The PDK used here is ASAP7 with modified .lib files: the timing, capacitance and power values were changed, while the .lef, .gds and wire RC files are unchanged. All results below are for the modified .lib, and differ from what the original PDK gives.

`config.mk`:
```
export PLATFORM = asap7
export DESIGN_NAME = pc_fetch_ctrl
export DESIGN_NICKNAME = d
export VERILOG_FILES = /design/src/rtl/pc_fetch_ctrl.sv
export SDC_FILE = /design/constraint.sdc
export NUM_CORES = 1
export LEC_CHECK = 0
export BUFFER_PORTS_ARGS = -buffer_cell BUFx2_ASAP7_75t_R
export CAP_MARGIN = 20
export CELL_PAD_IN_SITES_DETAIL_PLACEMENT = 1
export CELL_PAD_IN_SITES_GLOBAL_PLACEMENT = 1
export CORE_UTILIZATION = 39
export CORNER = TC
export DETAILED_ROUTE_END_ITERATION = 12
export PLACE_DENSITY = 0.91
export SYNTH_ARGS = -nofsm -noshare
export SYNTH_HDL_FRONTEND = slang
export SYNTH_SLANG_ARGS = --single-unit
export TC_NLDM_LIB_FILES = /design/modified/asap7sc7p5t_AO_RVT_TT_nldm_211120.lib /design/modified/asap7sc7p5t_INVBUF_RVT_TT_nldm_220122.lib /design/modified/asap7sc7p5t_OA_RVT_TT_nldm_211120.lib /design/modified/asap7sc7p5t_SIMPLE_RVT_TT_nldm_211120.lib /design/modified/asap7sc7p5t_SEQ_RVT_TT_nldm_220123.lib
```
`constraint.sdc`:
```
# times in ps, capacitances in fF
create_clock -name clk -period 590 [get_ports clk]
set_input_delay 118 -clock clk [delete_from_list [all_inputs] [get_ports clk]]
set_output_delay 118 -clock clk [all_outputs]
set_load 0.5 [all_outputs]
```
`src/rtl/pc_fetch_ctrl.sv`:
```
// Fetch PC sequencer: sequential fetch, execute-stage redirects, and post-redirect squash window.
// Optional `EXEC_RETURN_EN: honour putPCback/execPCadded with priority over branch2_idex.
module pc_fetch_ctrl #(
  parameter int                  PC_WIDTH    = 16,
  parameter logic [PC_WIDTH-1:0] RESET_PC    = 16'h0000,
  parameter int                  FLUSH_DEPTH = 3
) (
  input  logic                clk,
  input  logic                rst,
  input  logic                stall,
  input  logic                branch2_idex,
  input  logic [PC_WIDTH-1:0] branch_target,
  input  logic                putPCback,
  input  logic [PC_WIDTH-1:0] execPCadded,
  output logic [PC_WIDTH-1:0] pc,
  output logic [PC_WIDTH-1:0] pc_added,
  output logic                squash,
  output logic                fetch_valid,
  output logic                redirect_taken,
  output logic                busy
);

  typedef enum logic {RUN, SQUASH} state_t;

  state_t              state_reg, state_next;
  logic [PC_WIDTH-1:0] pc_reg, pc_next;
  logic [PC_WIDTH-1:0] pc_added_reg;
  logic [2:0]          cnt_reg, cnt_next;
  logic                squash_reg, squash_next;
  logic                fetch_valid_reg;
  logic                redirect_reg, redirect_next;

  logic                req;
  logic [PC_WIDTH-1:0] req_target;

`ifdef EXEC_RETURN_EN
  // An exec return outranks a concurrent branch, which is dropped.
  always_comb begin
    req        = putPCback | branch2_idex;
    req_target = putPCback ? execPCadded : branch_target;
  end
`else
  logic unused_exec_return;
  assign unused_exec_return = putPCback ^ (^execPCadded);

  always_comb begin
    req        = branch2_idex;
    req_target = branch_target;
  end
`endif

  always_ff @(posedge clk) begin
    if (rst) begin
      state_reg       <= RUN;
      pc_reg          <= RESET_PC;
      pc_added_reg    <= RESET_PC + 1'b1;
      cnt_reg         <= 3'd0;
      squash_reg      <= 1'b0;
      fetch_valid_reg <= 1'b1;
      redirect_reg    <= 1'b0;
    end else begin
      state_reg       <= state_next;
      pc_reg          <= pc_next;
      pc_added_reg    <= pc_next + 1'b1;
      cnt_reg         <= cnt_next;
      squash_reg      <= squash_next;
      fetch_valid_reg <= ~squash_next;
      redirect_reg    <= redirect_next;
    end
  end

  always_comb begin
    state_next    = state_reg;
    pc_next       = pc_reg;
    cnt_next      = cnt_reg;
    squash_next   = squash_reg;
    redirect_next = 1'b0;
    case (state_reg)
      RUN: begin
        squash_next = 1'b0;
        // A redirect is taken even while stalled.
        if (req) begin
          pc_next       = req_target;
          cnt_next      = 3'(FLUSH_DEPTH);
          squash_next   = 1'b1;
          redirect_next = 1'b1;
          state_next    = SQUASH;
        end else if (!stall) begin
          pc_next = pc_added_reg;
        end
      end
      SQUASH: begin
        // Requests here come from squashed instructions and are ignored.
        if (!stall) begin
          pc_next  = pc_added_reg;
          cnt_next = cnt_reg - 3'd1;
          if (cnt_reg == 3'd1) begin
            squash_next = 1'b0;
            state_next  = RUN;
          end
        end
      end
      default: begin
        state_next  = RUN;
        squash_next = 1'b0;
      end
    endcase
  end

  assign pc             = pc_reg;
  assign pc_added       = pc_added_reg;
  assign squash         = squash_reg;
  assign fetch_valid    = fetch_valid_reg;
  assign redirect_taken = redirect_reg;
  assign busy           = (state_reg == SQUASH);

endmodule
```
`asap7_excerpts/config.mk`:
```
# From asap7/config.mk (excerpt)
# A value set with ?= is a default, which the design's own settings replace.
export DONT_USE_CELLS          = *x1p*_ASAP7* *xp*_ASAP7*
export DONT_USE_CELLS          += SDF* ICG*
export IO_PLACER_H             ?= M4
export IO_PLACER_V             ?= M5
export MIN_ROUTING_LAYER       ?= M2
export MIN_CLK_ROUTING_LAYER   ?= M4
export MAX_ROUTING_LAYER       ?= M7
```
`asap7_excerpts/tech.lef`:
```
# From asap7/lef/asap7_tech_1x_201209.lef (excerpt)
LAYER M2
  TYPE ROUTING ;
  DIRECTION HORIZONTAL ;
  WIDTH 0.018 ;
  PITCH 0.045 0.036 ;
END M2
LAYER M3
  TYPE ROUTING ;
  DIRECTION VERTICAL ;
  PITCH 0.036 ;
  WIDTH 0.018 ;
END M3
LAYER M4
  TYPE ROUTING ;
  DIRECTION HORIZONTAL ;
  PITCH 0.048 ;
  WIDTH 0.024 ;
END M4
LAYER M5
  TYPE ROUTING ;
  DIRECTION VERTICAL ;
  PITCH 0.048 ;
  WIDTH 0.024 ;
END M5
LAYER M6
  TYPE ROUTING ;
  DIRECTION HORIZONTAL ;
  PITCH 0.064 ;
  WIDTH 0.032 ;
END M6
LAYER M7
  TYPE ROUTING ;
  DIRECTION VERTICAL ;
  PITCH 0.064 ;
  WIDTH 0.032 ;
  TYPE ROUTING ;
  DIRECTION VERTICAL ;
END M7
# From asap7/lef/asap7sc7p5t_28_R_1x_220121a.lef (excerpt)
SITE asap7sc7p5t
  CLASS CORE ;
  SIZE 0.054 BY 0.270 ;
END asap7sc7p5t
```
`asap7_excerpts/setRC.tcl`:
```
# From asap7/setRC.tcl (excerpt)
# kohm/um and fF/um, for estimates until the routed wires are extracted.
set_layer_rc -layer M2 -resistance 4.62311E-02 -capacitance 1.84542E-01
set_layer_rc -layer M3 -resistance 3.63251E-02 -capacitance 1.53955E-01
set_layer_rc -layer M4 -resistance 2.03083E-02 -capacitance 1.89434E-01
set_layer_rc -layer M5 -resistance 1.93005E-02 -capacitance 1.71593E-01
set_layer_rc -layer M6 -resistance 1.18619E-02 -capacitance 1.76146E-01
set_layer_rc -layer M7 -resistance 1.25311E-02 -capacitance 1.47030E-01
set_wire_rc -signal -resistance 3.23151E-02 -capacitance 1.73323E-01
set_wire_rc -clock -resistance 5.13971E-02 -capacitance 1.44549E-01
```
`asap7_excerpts/modified/cells.lib`:
```
/* Modified .lib (not the original ASAP7 values) */
/* An excerpt, not the whole library; the values are the modified ones that the flow read. It holds,
   for a selection of cell families, the type with the most total area after synthesis of the first
   run. It also covers part of the worst setup path after synthesis of the first run. Delay tables
   are given for some arcs of that path, cut to the rows and columns near its slews and loads. Where
   several tables fit an arc's edges, the slowest sets its delay; tables that set no delay on this
   path are left out. Further tables are examples, with their first few index points only. Units and
   nominal conditions, the same in each file, are given once. Everything else is left out. */
/* /design/modified/asap7sc7p5t_AO_RVT_TT_nldm_211120.lib (modified) */
library (asap7sc7p5t_AO_RVT_TT_nldm_211120) {
  delay_model : table_lookup;
  capacitive_load_unit (1,ff);
  leakage_power_unit : "1pW";
  time_unit : "1ps";
  voltage_unit : "1V";
  nom_voltage : 0.7;
  lu_table_template (delay_template_7x7_x1) {
    variable_1 : input_net_transition;
    variable_2 : total_output_net_capacitance;
  }
  cell (AO221x1_ASAP7_75t_R) {
    area : 0.1458;
    leakage_power () {
      value : 150.891;
    }
    pin (Y) {
      direction : output;
      function : "(A1 * A2) + (B1 * B2) + (C)";
      max_capacitance : 46.08;
      timing () {
        related_pin : "B1";
        timing_sense : positive_unate;
        timing_type : combinational;
        when : "(A1 * !A2 * B2 * !C)";
        cell_fall (delay_template_7x7_x1) {
          index_1 ("20, 40, 80");
          index_2 ("0.72, 1.44, 2.88, 5.76");
          values ( \
            "40.6605, 45.3828, 53.2079, 66.8003", \
            "48.3043, 53.1, 60.857, 74.5008", \
            "58.792, 63.6643, 71.8624, 85.75" \
          );
        }
      }
    }
    pin (A1) {
      direction : input;
      capacitance : 0.438876;
    }
    pin (A2) {
      direction : input;
      capacitance : 0.406974;
    }
    pin (B1) {
      direction : input;
      capacitance : 0.481587;
    }
    pin (B2) {
      direction : input;
      capacitance : 0.451007;
    }
    pin (C) {
      direction : input;
      capacitance : 0.447942;
    }
  }
  cell (AO22x2_ASAP7_75t_R) {
    area : 0.1458;
    pin (Y) {
      direction : output;
      function : "(A1 * A2) + (B1 * B2)";
      max_capacitance : 92.16;
      timing () {
        related_pin : "A2";
        timing_sense : positive_unate;
        timing_type : combinational;
        when : "(A1 * !B1 * B2)";
        cell_fall (delay_template_7x7_x1) {
          index_1 ("20, 40, 80");
          index_2 ("1.44, 2.88");
          values ( \
            "39.3484, 43.9738", \
            "45.7383, 50.3433", \
            "55.4578, 60.3647" \
          );
        }
      }
    }
    pin (A1) {
      direction : input;
      capacitance : 0.47448;
    }
    pin (A2) {
      direction : input;
      capacitance : 0.519571;
    }
    pin (B1) {
      direction : input;
      capacitance : 0.507881;
    }
    pin (B2) {
      direction : input;
      capacitance : 0.543949;
    }
  }
  cell (AOI221x1_ASAP7_75t_R) {
    area : 0.20412;
    pin (Y) {
      direction : output;
      function : "(!A1 * !B1 * !C) + (!A1 * !B2 * !C) + (!A2 * !B1 * !C) + (!A2 * !B2 * !C)";
      max_capacitance : 46.08;
      timing () {
        related_pin : "B1";
        timing_sense : negative_unate;
        timing_type : combinational;
        when : "(A1 * !A2 * B2 * !C)";
        cell_rise (delay_template_7x7_x1) {
          index_1 ("20, 40, 80");
          index_2 ("0.72, 1.44");
          values ( \
            "22.3042, 28.0159", \
            "26.8422, 33.7805", \
            "33.2854, 41.9996" \
          );
        }
      }
    }
    pin (A1) {
      direction : input;
      capacitance : 0.820518;
    }
    pin (A2) {
      direction : input;
      capacitance : 0.77698;
    }
    pin (B1) {
      direction : input;
      capacitance : 0.820223;
    }
    pin (B2) {
      direction : input;
      capacitance : 0.782228;
    }
    pin (C) {
      direction : input;
      capacitance : 0.808406;
    }
  }
}
/* /design/modified/asap7sc7p5t_INVBUF_RVT_TT_nldm_220122.lib (modified) */
library (asap7sc7p5t_INVBUF_RVT_TT_nldm_211120) {
  lu_table_template (delay_template_7x7_x1) {
    variable_1 : input_net_transition;
    variable_2 : total_output_net_capacitance;
  }
  cell (BUFx2_ASAP7_75t_R) {
    area : 0.0729;
    leakage_power () {
      value : 184.175;
    }
    pin (Y) {
      direction : output;
      function : "A";
      max_capacitance : 92.16;
      timing () {
        related_pin : "A";
        timing_sense : positive_unate;
        timing_type : combinational;
        cell_fall (delay_template_7x7_x1) {
          index_1 ("5, 10, 20");
          index_2 ("5.76, 11.52, 23.04");
          values ( \
            "35.0825, 47.7609, 72.4347", \
            "37.3194, 49.9985, 74.7176", \
            "41.9403, 54.753, 79.4599" \
          );
        }
      }
    }
    pin (A) {
      direction : input;
      capacitance : 0.577021;
    }
  }
  cell (INVx1_ASAP7_75t_R) {
    area : 0.04374;
    leakage_power () {
      value : 83.9004;
    }
    pin (Y) {
      direction : output;
      function : "!A";
      max_capacitance : 46.08;
      timing () {
        related_pin : "A";
        timing_sense : negative_unate;
        timing_type : combinational;
        cell_rise (delay_template_7x7_x1) {
          index_1 ("5, 10");
          index_2 ("0.72, 1.44, 2.88");
          values ( \
            "8.9793, 12.7936, 20.2481", \
            "11.3092, 15.1007, 22.5068" \
          );
        }
      }
    }
    pin (A) {
      direction : input;
      capacitance : 0.632327;
    }
  }
}
/* /design/modified/asap7sc7p5t_OA_RVT_TT_nldm_211120.lib (modified) */
library (asap7sc7p5t_OA_RVT_TT_nldm_211120) {
  lu_table_template (delay_template_7x7_x1) {
    variable_1 : input_net_transition;
    variable_2 : total_output_net_capacitance;
  }
  cell (OA211x2_ASAP7_75t_R) {
    area : 0.11664;
    leakage_power () {
      value : 267.774;
    }
    pin (Y) {
      direction : output;
      function : "(A1 * B * C) + (A2 * B * C)";
      max_capacitance : 92.16;
      timing () {
        related_pin : "A1";
        timing_sense : positive_unate;
        timing_type : combinational;
        cell_rise (delay_template_7x7_x1) {
          index_1 ("5, 10, 20");
          index_2 ("1.44, 2.88");
          values ( \
            "28.3936, 32.9123", \
            "29.9144, 34.4388", \
            "33.2549, 37.7629" \
          );
        }
      }
    }
    pin (A1) {
      direction : input;
      capacitance : 0.639401;
    }
    pin (A2) {
      direction : input;
      capacitance : 0.677149;
    }
    pin (B) {
      direction : input;
      capacitance : 0.515894;
    }
    pin (C) {
      direction : input;
      capacitance : 0.529835;
    }
  }
}
/* /design/modified/asap7sc7p5t_SIMPLE_RVT_TT_nldm_211120.lib (modified) */
library (asap7sc7p5t_SIMPLE_RVT_TT_nldm_211120) {
  lu_table_template (delay_template_7x7_x1) {
    variable_1 : input_net_transition;
    variable_2 : total_output_net_capacitance;
  }
  power_lut_template (power_template_7x7_x1) {
    variable_1 : input_transition_time;
    variable_2 : total_output_net_capacitance;
  }
  cell (AND2x2_ASAP7_75t_R) {
    area : 0.08748;
    leakage_power () {
      value : 149.786;
    }
    pin (Y) {
      direction : output;
      function : "(A * B)";
      max_capacitance : 92.16;
      timing () {
        related_pin : "A";
        timing_sense : positive_unate;
        timing_type : combinational;
        cell_rise (delay_template_7x7_x1) {
          index_1 ("5, 10, 20");
          index_2 ("1.44, 2.88");
          values ( \
            "21.5838, 25.5638", \
            "22.9292, 26.8972", \
            "25.4934, 29.4546" \
          );
        }
      }
      internal_power () {
        related_pin : "B";
        rise_power (power_template_7x7_x1) {
          index_1 ("5, 10");
          index_2 ("1.44, 2.88, 5.76");
          values ( \
            "0.194358, 0.203157, 0.212167", \
            "0.190604, 0.199306, 0.208522" \
          );
        }
      }
    }
    pin (A) {
      direction : input;
      capacitance : 0.575158;
    }
    pin (B) {
      direction : input;
      capacitance : 0.626323;
    }
  }
  cell (NAND2x1_ASAP7_75t_R) {
    area : 0.08748;
    leakage_power () {
      value : 137.766;
    }
    pin (Y) {
      direction : output;
      function : "(!A) + (!B)";
      max_capacitance : 46.08;
      timing () {
        related_pin : "A";
        timing_sense : negative_unate;
        timing_type : combinational;
        cell_rise (delay_template_7x7_x1) {
          index_1 ("5, 10, 20");
          index_2 ("0.72, 1.44, 2.88");
          values ( \
            "11.6224, 14.9423, 21.4175", \
            "13.5436, 16.9725, 23.4261", \
            "17.6408, 21.005, 27.5387" \
          );
        }
      }
      internal_power () {
        related_pin : "B";
        rise_power (power_template_7x7_x1) {
          index_1 ("5, 10");
          index_2 ("0.72, 1.44, 2.88");
          values ( \
            "0.199712, 0.207656, 0.214091", \
            "0.191855, 0.198079, 0.205279" \
          );
        }
      }
    }
    pin (A) {
      direction : input;
      capacitance : 0.940674;
    }
    pin (B) {
      direction : input;
      capacitance : 0.940814;
    }
  }
  cell (NOR2x1_ASAP7_75t_R) {
    area : 0.08748;
    leakage_power () {
      value : 162.484;
    }
    pin (Y) {
      direction : output;
      function : "(!A * !B)";
      max_capacitance : 46.08;
      timing () {
        related_pin : "A";
        timing_sense : negative_unate;
        timing_type : combinational;
        cell_rise (delay_template_7x7_x1) {
          index_1 ("5, 10");
          index_2 ("0.72, 1.44, 2.88");
          values ( \
            "10.8255, 14.098, 20.545", \
            "12.5793, 15.8777, 22.3581" \
          );
        }
      }
    }
    pin (A) {
      direction : input;
      capacitance : 1.09148;
    }
    pin (B) {
      direction : input;
      capacitance : 1.10873;
    }
  }
  cell (OR3x1_ASAP7_75t_R) {
    area : 0.08748;
    leakage_power () {
      value : 187.694;
    }
    pin (Y) {
      direction : output;
      function : "(A) + (B) + (C)";
      max_capacitance : 46.08;
    }
    pin (A) {
      direction : input;
      capacitance : 0.65066;
    }
    pin (B) {
      direction : input;
      capacitance : 0.608368;
    }
    pin (C) {
      direction : input;
      capacitance : 0.608683;
    }
  }
  cell (OR4x1_ASAP7_75t_R) {
    area : 0.10206;
    pin (Y) {
      direction : output;
      function : "(A) + (B) + (C) + (D)";
      max_capacitance : 46.08;
      timing () {
        related_pin : "A";
        timing_sense : positive_unate;
        timing_type : combinational;
        cell_fall (delay_template_7x7_x1) {
          index_1 ("40, 80");
          index_2 ("0.72, 1.44, 2.88, 5.76");
          values ( \
            "73.9051, 81.2757, 93.1656, 113.285", \
            "89.8039, 97.3782, 110.068, 130.786" \
          );
        }
      }
    }
    pin (A) {
      direction : input;
      capacitance : 0.655793;
    }
    pin (B) {
      direction : input;
      capacitance : 0.60704;
    }
    pin (C) {
      direction : input;
      capacitance : 0.602555;
    }
    pin (D) {
      direction : input;
      capacitance : 0.623955;
    }
  }
  cell (XNOR2x2_ASAP7_75t_R) {
    area : 0.16038;
    leakage_power () {
      value : 229.441;
    }
    pin (Y) {
      direction : output;
      function : "(A * B) + (!A * !B)";
      max_capacitance : 92.16;
      timing () {
        related_pin : "A";
        timing_sense : positive_unate;
        timing_type : combinational;
        when : "B";
        cell_rise (delay_template_7x7_x1) {
          index_1 ("5, 10, 20");
          index_2 ("1.44, 2.88");
          values ( \
            "26.1426, 30.5545", \
            "27.521, 31.9323", \
            "30.2048, 34.6016" \
          );
        }
      }
    }
    pin (A) {
      direction : input;
      capacitance : 0.894843;
    }
    pin (B) {
      direction : input;
      capacitance : 0.86512;
    }
  }
}
/* /design/modified/asap7sc7p5t_SEQ_RVT_TT_nldm_220123.lib (modified) */
library (asap7sc7p5t_SEQ_RVT_TT_nldm_220123) {
  lu_table_template (delay_template_7x7) {
    variable_1 : input_net_transition;
    variable_2 : total_output_net_capacitance;
  }
  power_lut_template (passive_power_template_7x1) {
    variable_1 : input_transition_time;
  }
  cell (DFFHQNx1_ASAP7_75t_R) {
    area : 0.2916;
    leakage_power () {
      value : 385.958;
    }
    pin (QN) {
      direction : output;
      function : "IQN";
      max_capacitance : 46.08;
      timing () {
        related_pin : "CLK";
        timing_sense : non_unate;
        timing_type : rising_edge;
        cell_rise (delay_template_7x7) {
          index_1 ("5, 10, 20");
          index_2 ("0.72, 1.44, 2.88");
          values ( \
            "53.4496, 59.0047, 68.0522", \
            "55.4169, 60.9783, 70.0277", \
            "59.1313, 64.6943, 73.7427" \
          );
        }
      }
    }
    pin (CLK) {
      direction : input;
      capacitance : 0.59342;
      internal_power () {
        when : "(!D * !QN)";
        fall_power (passive_power_template_7x1) {
          index_1 ("5, 10");
          values ( \
            "0.803372, 0.798567" \
          );
        }
      }
    }
    pin (D) {
      direction : input;
      capacitance : 0.698528;
    }
    ff (IQN,IQNN) {
      clocked_on : "CLK";
      next_state : "!D";
    }
  }
}
```
# results with the modified .lib
[After elaboration in Yosys (flattened, before gate mapping)]
Cells that the tools add are included.
Storage, ports and cells
  register bits after elaboration: 39
  bits of input ports: 37
  output and inout port bits: 36
  logic and storage cells: 29
Cells by class
  add/subtract/negate cells: 2
  eq/ne operators: 3
  multiplexer cells: 13
  bitwise operators: 2
  reductions and logical operators: 2
Operators by type and width (count)
  16-bit 2-to-1 mux: 2
  16-bit one-hot mux with 2 select lines: 1
  16-bit by 1-bit adder with 16-bit output (second input constant): 1
  3-bit 2-to-1 mux: 2
  3-bit one-hot mux with 2 select lines: 1
  1-bit 2-to-1 mux: 5
  2-bit inequality test (second input constant): 2
  1-bit one-hot mux with 2 select lines: 2
  3-bit by 1-bit equality test with 1-bit output (second input constant): 1
  3-bit by 1-bit subtractor with 3-bit output (second input constant): 1
  1-bit NOT: 2
  2-bit AND reduction: 1
  2-bit OR reduction: 1

[Logic depth before layout (Yosys ltp)]
Gate-level depths: netlist of the first run.
  depth after elaboration: 5
  depth in mapped cells: 8
  mapped depth without buffers: 6

[Worst setup path after synthesis of the first run]
No wires, ideal clock.
  path kind: in2reg
  start point: input port branch2_idex
  end point: register pc_added_reg[13], in the netlist pc_added[13]
  library setup time: 17.8 ps
  data arrival time: 460.5 ps
  required time: 572.2 ps
  path slack: 111.7 ps
  stages: 6
  path buffers: 1
  cells stage by stage: BUFx2 -> AO221x1 -> AO22x2 -> OR4x2 -> OR4x1 -> AOI221x1
On the way
  cells in the longest elaborated chain, start to end: 3
Ends and longest elaborated chain
  start, declared: RTL line 11  | input logic branch2_idex,
  16-bit 2-to-1 mux: RTL line 82  | if (req) begin
  16-bit one-hot mux with 2 select lines: RTL line 78  | case (state_reg)
  16-bit by 1-bit adder with 16-bit output: RTL line 64  | pc_added_reg <= pc_next + 1'b1;
  end signal, assigned: RTL line 56  | pc_added_reg <= RESET_PC + 1'b1;
  end signal, assigned: RTL line 64
  end, declared: RTL line 27  | logic [PC_WIDTH-1:0] pc_added_reg;
Every way passes these cells.
A chain may end at the register's enable or synchronous reset.

[Final worst setup path of the first run]
Ends and elaborated chain as after synthesis.

[Use of the excerpt's cells after synthesis of the first run]
Cells by type
  DFFHQNx1: count 39, total area 11.372 um^2
  AND2x2: count 33, total area 2.887 um^2
  NAND2x1: count 25, total area 2.187 um^2
  INVx1: count 43, total area 1.881 um^2
  AO221x1: count 10, total area 1.458 um^2
  NOR2x1: count 11, total area 0.962 um^2
  OA211x2: count 7, total area 0.816 um^2
  BUFx2: count 10, total area 0.729 um^2
  OR3x1: count 6, total area 0.525 um^2
  AOI221x1: count 1, total area 0.204 um^2
  OR4x1: count 2, total area 0.204 um^2
  XNOR2x2: count 1, total area 0.160 um^2
  AO22x2: count 1, total area 0.146 um^2
  other types (19): count 57, total area 6.546 um^2
  total: count 246, total area 30.079 um^2

[Cell delays on the worst setup path before layout of the first run]
No wires, ideal clock.
Launch
  path kind: in2reg
  input arrival: 118.0 ps
Arc by arc
  BUFx2: pins A->Y, edges fall->fall, input transition 0.0 ps, load capacitance 5.90 fF, cell delay 33.2 ps, output arrival 151.2 ps
  AO221x1: pins B1->Y, edges fall->fall, input transition 31.6 ps, load capacitance 2.27 fF, cell delay 54.3 ps, output arrival 205.5 ps
  AO22x2: pins A2->Y, edges fall->fall, input transition 30.2 ps, load capacitance 2.76 fF, cell delay 46.8 ps, output arrival 252.3 ps
  OR4x2: pins C->Y, edges fall->fall, input transition 21.2 ps, load capacitance 3.49 fF, cell delay 98.9 ps, output arrival 351.3 ps
  OR4x1: pins A->Y, edges fall->fall, input transition 45.1 ps, load capacitance 1.46 fF, cell delay 83.5 ps, output arrival 434.8 ps
  AOI221x1: pins B1->Y, edges fall->rise, input transition 36.0 ps, load capacitance 0.70 fF, cell delay 25.7 ps, output arrival 460.5 ps
At the end point
  data arrival time: 460.5 ps
  required time: 572.2 ps
  path slack: 111.7 ps

# results with the modified .lib
==> results.py, run 1 <==
metrics = {
    "route": {
        "wl_per_cell_um": 1.79,
        "drc_errors": 0,
        "vias": 2293,
        "detail_route.first_pass.iterations": 4,
        "via_per_inst": 6.30,
        "first_iter_violations": 44,
        "ant_nets": 0,
        "drt-total-wl_um": 653,
    },
    "power": {
        "power_leakage_uw": 0.0407,
        "seqPwrFrac_pct": 54.5,
        "peakVddDrop_mv": 1.70,
        "intPower_uw": 168,
        "combPwrFrac_pct": 25.1,
        "switchingPower_uw": 58.9,
        "clkPwrFrac_pct": 20.4,
        "sw_frac_of_total_pct": 25.9,
        "power.density_nw_per_um2": 6330,
    },
    "floorplanning": {
        "core_area_um2": 75.6,
        "initial_core_util_pct": 39.8,
        "die_w_um": 10.8,
        "chipHeight_um": 10.8,
        "num_rows": 32,
        "ios": 73,
        "dieArea_um2": 116,
    },
    "timing": {
        "final_hold_viol_count": 0,
        "setup_slack_ps": 99.8,
        "hold_slack_ps": 69.5,
        "rsz0062_at_grt": "no",
        "max_freq_mhz": 2040,
        "tightest_slew_ps": 123,
        "fin_setup_tns_ps": 0,
        "setup_viol": 0,
        "min_period_ps": 490,
        "clock_skew_ps": 7.69,
        "fin_crit_sh_pct": 83.1,
        "final-max-slew-violation-count": 0,
        "slew_headroom_pct": 61.5,
    },
    "place": {
        "routabilityCongestion": 0.555,
        "post-place-ws_ps": 30.0,
        "dpl.hpwl_um": 516,
        "portBuffers": 55,
        "dp.cells": 357,
    },
    "synth": {
        "syn_inst": 246,
        "synth_top_area_share_pct": 37.8,
        "syn_nets": 283,
        "ys_ff_latch": 39,
        "syn_area_per_cell_um2": 0.122,
        "ys_types": 32,
        "synth_seq_area_share_pct": 37.8,
        "async_flop_share_pct": 0,
        "synthTopCellsByArea": "DFFHQNx1 38%, AND2x2 9.6%, NAND2x1 7.3%",
        "yosysTopAreaCell": "DFFHQNx1",
        "yosysWarnings": 1,
        "synth_top_flop_cell": "DFFHQNx1",
        "synthesis.area_um2": 30.1,
    },
    "worst_hold_path": {
        "hold_path_class": "input pin to register",
        "whs_path_depth": 3,
    },
    "final_layout": {
        "n_antenna_cell": 0,
        "drive_gt1_share_pct": 39.0,
        "stdcell_count": 364,
        "final_common_cell": "BUFx2",
        "layout_common_cells": "60 x BUFx2, 43 x INVx1, 39 x DFFHQNx1",
        "fin_nets": 337,
        "post-route-util_pct": 47.5,
        "syn_to_final_growth_pct": 19.3,
    },
    "cts": {
        "clk_latency_ps": 76,
        "cts_tree": "done",
        "clkSlewWorstSetupHoldPaths_ps": 52,
        "htreeDepth": 2,
        "cts_buffer_depth": 2,
        "cts_setup_buffers": 0,
        "cts_buffers": 5,
        "cts-resized-gates": 0,
        "hold_buffers": 0,
        "cts_sinks": 39,
        "clockRootBuffer": "BUFx2",
    },
    "outcome": {
        "outcome": "finished clean",
    },
    "global_route": {
        "grtUsageTotal_pct": 7.18,
        "grt_overflow": 0,
        "grt_pass1_wl_um": 1040,
        "first_global_vias": 2358,
        "grt_max_degree": 20,
    },
    "flow_run": {
        "cap_violations": 0,
    },
    "critical_path": {
        "cp.required_ps": 643,
        "critPathKind": "input pin to register",
        "endpoint_kind": "register",
        "cp.arrival_ps": 544,
        "start_kind": "input pin",
        "reg2reg_depth": 6,
        "cp_max_fo": 14,
        "rrSetupSlack_ps": 102,
    },
}
==> area by class of cell <==
type / instances / area [um2]
fill: 541 / 39.7
multi-input combinational: 151 / 15.8
sequential: 39 / 11.4
timing repair buffer: 59 / 4.42
inverter: 44 / 1.95
tap: 64 / 1.87
clock buffer: 5 / 0.365
clock inverter: 2 / 0.131
==> critical path, stage by stage <==
cell and delay, ps:
BUFx2 45, AND2x2 60, NAND2x1 26, AO22x1 59, OR4x2 111, OR4x1 91, AOI221x1 29
==> path summary, 6_finish.rpt <==
kind	from	to
worst min-delay path	branch_target[14]	pc[14]
worst max register to register	busy	pc_added[13]
worst min register to register	squash	fetch_valid
worst max-delay path	branch2_idex	pc_added[13]
==> power by group through the flow <==
| stage | clock (uW) | sequential [uW] | combinational [uW] |
|---|---|---|---|
| 3_3_place_gp | 0 | 129 | 56.3 |
| 5_1_grt | 49.2 | 124 | 59.8 |
| 2_1_floorplan | 0 | 128 | 39.6 |
| 4_1_cts | 46.9 | 124 | 57.4 |
| 3_5_place_dp | 0 | 129 | 57.2 |
| 6_report | 46.5 | 124 | 57.1 |
==> stage by stage <==
step                      area (um2)  total power (uW)
after floorplan                 30.1               168
after global placement          35.4               185
after detailed placement        35.4               186
after CTS                       35.9               228
after global routing            35.9               233
final                           35.9               227
==> cells in the mapped netlist (4+ instances only) <==
| library cell | number |
|---|---|
| OAI21x1 | 4 |
| NAND2x1 | 25 |
| AND2x2 | 33 |
| AND3x1 | 10 |
| AOI21x1 | 8 |
| AOI22x1 | 5 |
| NOR2x1 | 11 |
| OA211x2 | 7 |
| OR3x1 | 6 |
| AO221x1 | 10 |
| INVx1 | 43 |
| AO21x1 | 9 |
| BUFx2 | 10 |
| DFFHQNx1 | 39 |
==> metal layers <==
| layer | part of all wire [%] | global-route usage (%) | wire (um) |
|---|---|---|---|
| M7 | 0 | 0 | 0 |
| M6 | 0 | 0 | 0 |
| M5 | 4.6 | 2.81 | 30 |
| M4 | 7.7 | 1.96 | 50 |
| M3 | 51 | 15.7 | 334 |
| M2 | 36 | 14.2 | 237 |
==> logic make-up (layout without fill, tap and decap cells) <==
kind of cell,Yosys count,after routing,share of synthesized area (%)
buffers and inverters,56,110,9.69
AND/OR/NAND/NOR,96,96,28.9
flip-flops,39,39,37.8
XOR/XNOR,2,2,1.07
AO/OA/AOI/OAI,53,53,22.5
(Power assumes the default switching activity.)
==> inputs of run 2 (changes only) <==
Settings changed: ABC_AREA set to 1, CORE_UTILIZATION 39 to 42, PLACE_DENSITY 0.91 to 0.93.
Clock period 590 ps to 515 ps, I/O delays scaled along.
# results with the modified .lib
==> results.py, run 2 <==
metrics = {
    "power": {
        "intPower_uw": 203,
        "power.density_nw_per_um2": 6680,
        "power_leakage_uw": 0.0531,
        "combPwrFrac_pct": 30.5,
        "clkPwrFrac_pct": 20.3,
        "peakVddDrop_mv": 1.65,
        "sw_frac_of_total_pct": 31.4,
        "seqPwrFrac_pct": 49.2,
        "switchingPower_uw": 92.8,
    },
    "critical_path": {
        "critPathSlowestCell": "DFFHQNx1",
        "cp_max_fo": 44,
        "cpLargestDelayFamily": "simple AND/OR/NAND/NOR gates",
        "critPathKind": "register to register",
        "start_kind": "register",
        "r2r_end": "pc_added[11]",
        "crit_buf_inv": 1,
        "critPathMaxStageDelay_ps": 90,
        "reg2reg_depth": 9,
        "crit_chain": "NAND2x2 > INVx8 > NAND2x1 > OAI21x1 > NAND2x2 > NOR2x2 > NAND3x1 > OAI21x1 > NOR2x1",
        "r2r_start": "busy",
        "endpoint": "pc_added[11]",
        "cp.required_ps": 571,
        "rrSetupSlack_ps": 83,
        "cp.arrival_ps": 488,
        "path_depth": 9,
        "endpoint_kind": "register",
        "cp-startpoint": "busy",
    },
    "synth": {
        "synth_top_flop_cell": "DFFHQNx1",
        "synth_seq_area_share_pct": 28.9,
        "yosys.cell_count.top_type": "NAND2x1",
        "synthesis.area_um2": 39.3,
        "syn_inst": 342,
        "yosysWarnings": 1,
        "ys_ff_latch": 39,
        "async_flop_share_pct": 0,
        "synth_common_cells": "64 x NAND2x1, 61 x NOR2x1, 58 x INVx1",
        "syn_area_per_cell_um2": 0.115,
        "ys_types": 26,
        "yosysTopAreaCell": "DFFHQNx1",
        "synth_top_area_share_pct": 28.9,
        "syn_nets": 379,
        "synthTopCellsByArea": "DFFHQNx1 29%, NAND2x1 14%, OAI21x1 14%",
    },
    "cts": {
        "cts-resized-gates": 0,
        "cts_buffers": 5,
        "htreeDepth": 2,
        "cts_sinks": 39,
        "clkSlewWorstSetupHoldPaths_ps": 56,
        "cts_tree": "done",
        "cts_buffer_depth": 2,
        "clk_latency_ps": 76,
        "clockRootBuffer": "BUFx2",
        "hold_buffers": 0,
        "cts_setup_buffers": 0,
    },
    "timing": {
        "fin_crit_sh_pct": 83.8,
        "slew_headroom_pct": 49.5,
        "fin_setup_tns_ps": 0,
        "clock_skew_ps": 8.05,
        "final_hold_viol_count": 0,
        "final-max-slew-violation-count": 0,
        "hold_slack_ps": 71.6,
        "setup_viol": 0,
        "tightest_slew_ps": 162,
        "min_period_ps": 432,
        "rsz0062_at_grt": "no",
        "max_freq_mhz": 2320,
    },
    "final_layout": {
        "fin_nets": 430,
        "drive_gt1_share_pct": 26.6,
        "layout_common_cells": "64 x NAND2x1, 61 x NOR2x1, 60 x BUFx2",
        "n_antenna_cell": 0,
        "final_common_cell": "NAND2x1",
        "syn_to_final_growth_pct": 12.7,
    },
    "worst_hold_path": {
        "whs_path_depth": 5,
        "hold_path_class": "input pin to register",
    },
    "place": {
        "dpl.hpwl_um": 584,
        "routabilityCongestion": 0.529,
        "portBuffers": 55,
    },
    "route": {
        "detail_route.first_pass.iterations": 2,
        "drc_errors": 0,
        "vias": 2699,
        "drt-total-wl_um": 734,
        "first_iter_violations": 32,
        "via_per_inst": 5.82,
        "ant_nets": 0,
        "wl_per_cell_um": 1.58,
    },
    "global_route": {
        "grtUsageTotal_pct": 6.92,
        "grt_use_m4_pct": 1.98,
        "use_m2_pct": 14.2,
        "grt_max_degree": 45,
        "grt_overflow": 0,
        "m3_usage_pct": 15.2,
        "gr-max-usage-layer": "M3",
        "first_global_vias": 2812,
        "grt_pass1_wl_um": 1240,
    },
    "outcome": {
        "outcome": "finished clean",
    },
    "flow_run": {
        "cap_violations": 0,
    },
    "floorplanning": {
        "chipHeight_um": 11.7,
        "dieArea_um2": 136,
        "num_rows": 35,
        "core_area_um2": 90.8,
        "ios": 73,
        "die_w_um": 11.7,
        "initial_core_util_pct": 43.3,
    },
}
run 2: power groups by stage:
stage	logic (uW)	clock network, uW	registers, uW
6_report	90.2	60.2	146
5_1_grt	94.9	63.8	146
4_1_cts	91.1	61.0	146
3_5_place_dp	90.8	0	151
3_3_place_gp	89.4	0	151
2_1_floorplan	75.2	0	151
run 2: kinds of logic after synthesis:
logic type / after synthesis / synth area share, %
and+or+nand+nor: 164 / 40.4
buffers and inverters: 76 / 12.4
DFF: 39 / 28.9
AOI/OAI and AO/OA: 63 / 18.3
run 2: tightest hold or removal path, delay by kind of cell:
kind	cells	cell delay (ps)
buffers and inverters	2	34
and+or+nand+nor	2	24
AOI/OAI and AO/OA	1	11
run 2: per-stage QoR:
| stage | setup WS, ps | instances | power [uW] | area [um2] | utilization (%) |
|---|---|---|---|---|---|
| after global placement | 38.0 | 456 | 241 | 43.8 | 48.2 |
| after floorplan | 119 | 342 | 226 | 39.3 | - |
| after CTS | 84.2 | 464 | 298 | 44.4 | 48.8 |
| after global routing | 63.8 | 464 | 305 | 44.4 | 48.8 |
| final | 83.3 | 464 | 296 | 44.4 | 48.8 |
| after detailed placement | 31.0 | 456 | 242 | 43.8 | 48.2 |
run 2: worst min-delay path by stage:
stage                         to              start
after CTS                 pc[13]  branch_target[13]
after global placement    squash             squash
after detailed placement  squash             squash
final                     pc[13]  branch_target[13]
after global routing       pc[9]   branch_target[9]
after floorplan           squash             squash
run 2: layout make-up:
class	instances	area, um2
inverter	63	2.97
clock buffer	6	0.467
clock inverter	2	0.117
timing repair buffer	57	4.30
sequential	39	11.4
fill	679	46.5
tap	70	2.04
multi-input combinational	227	23.1
run 2: layer usage:
layer,vias to the layer above,wire length (um)
M1,1129,-
M2,1441,292
M3,96,373
M4,33,39
M5,0,29
M6,0,0
M7,-,0
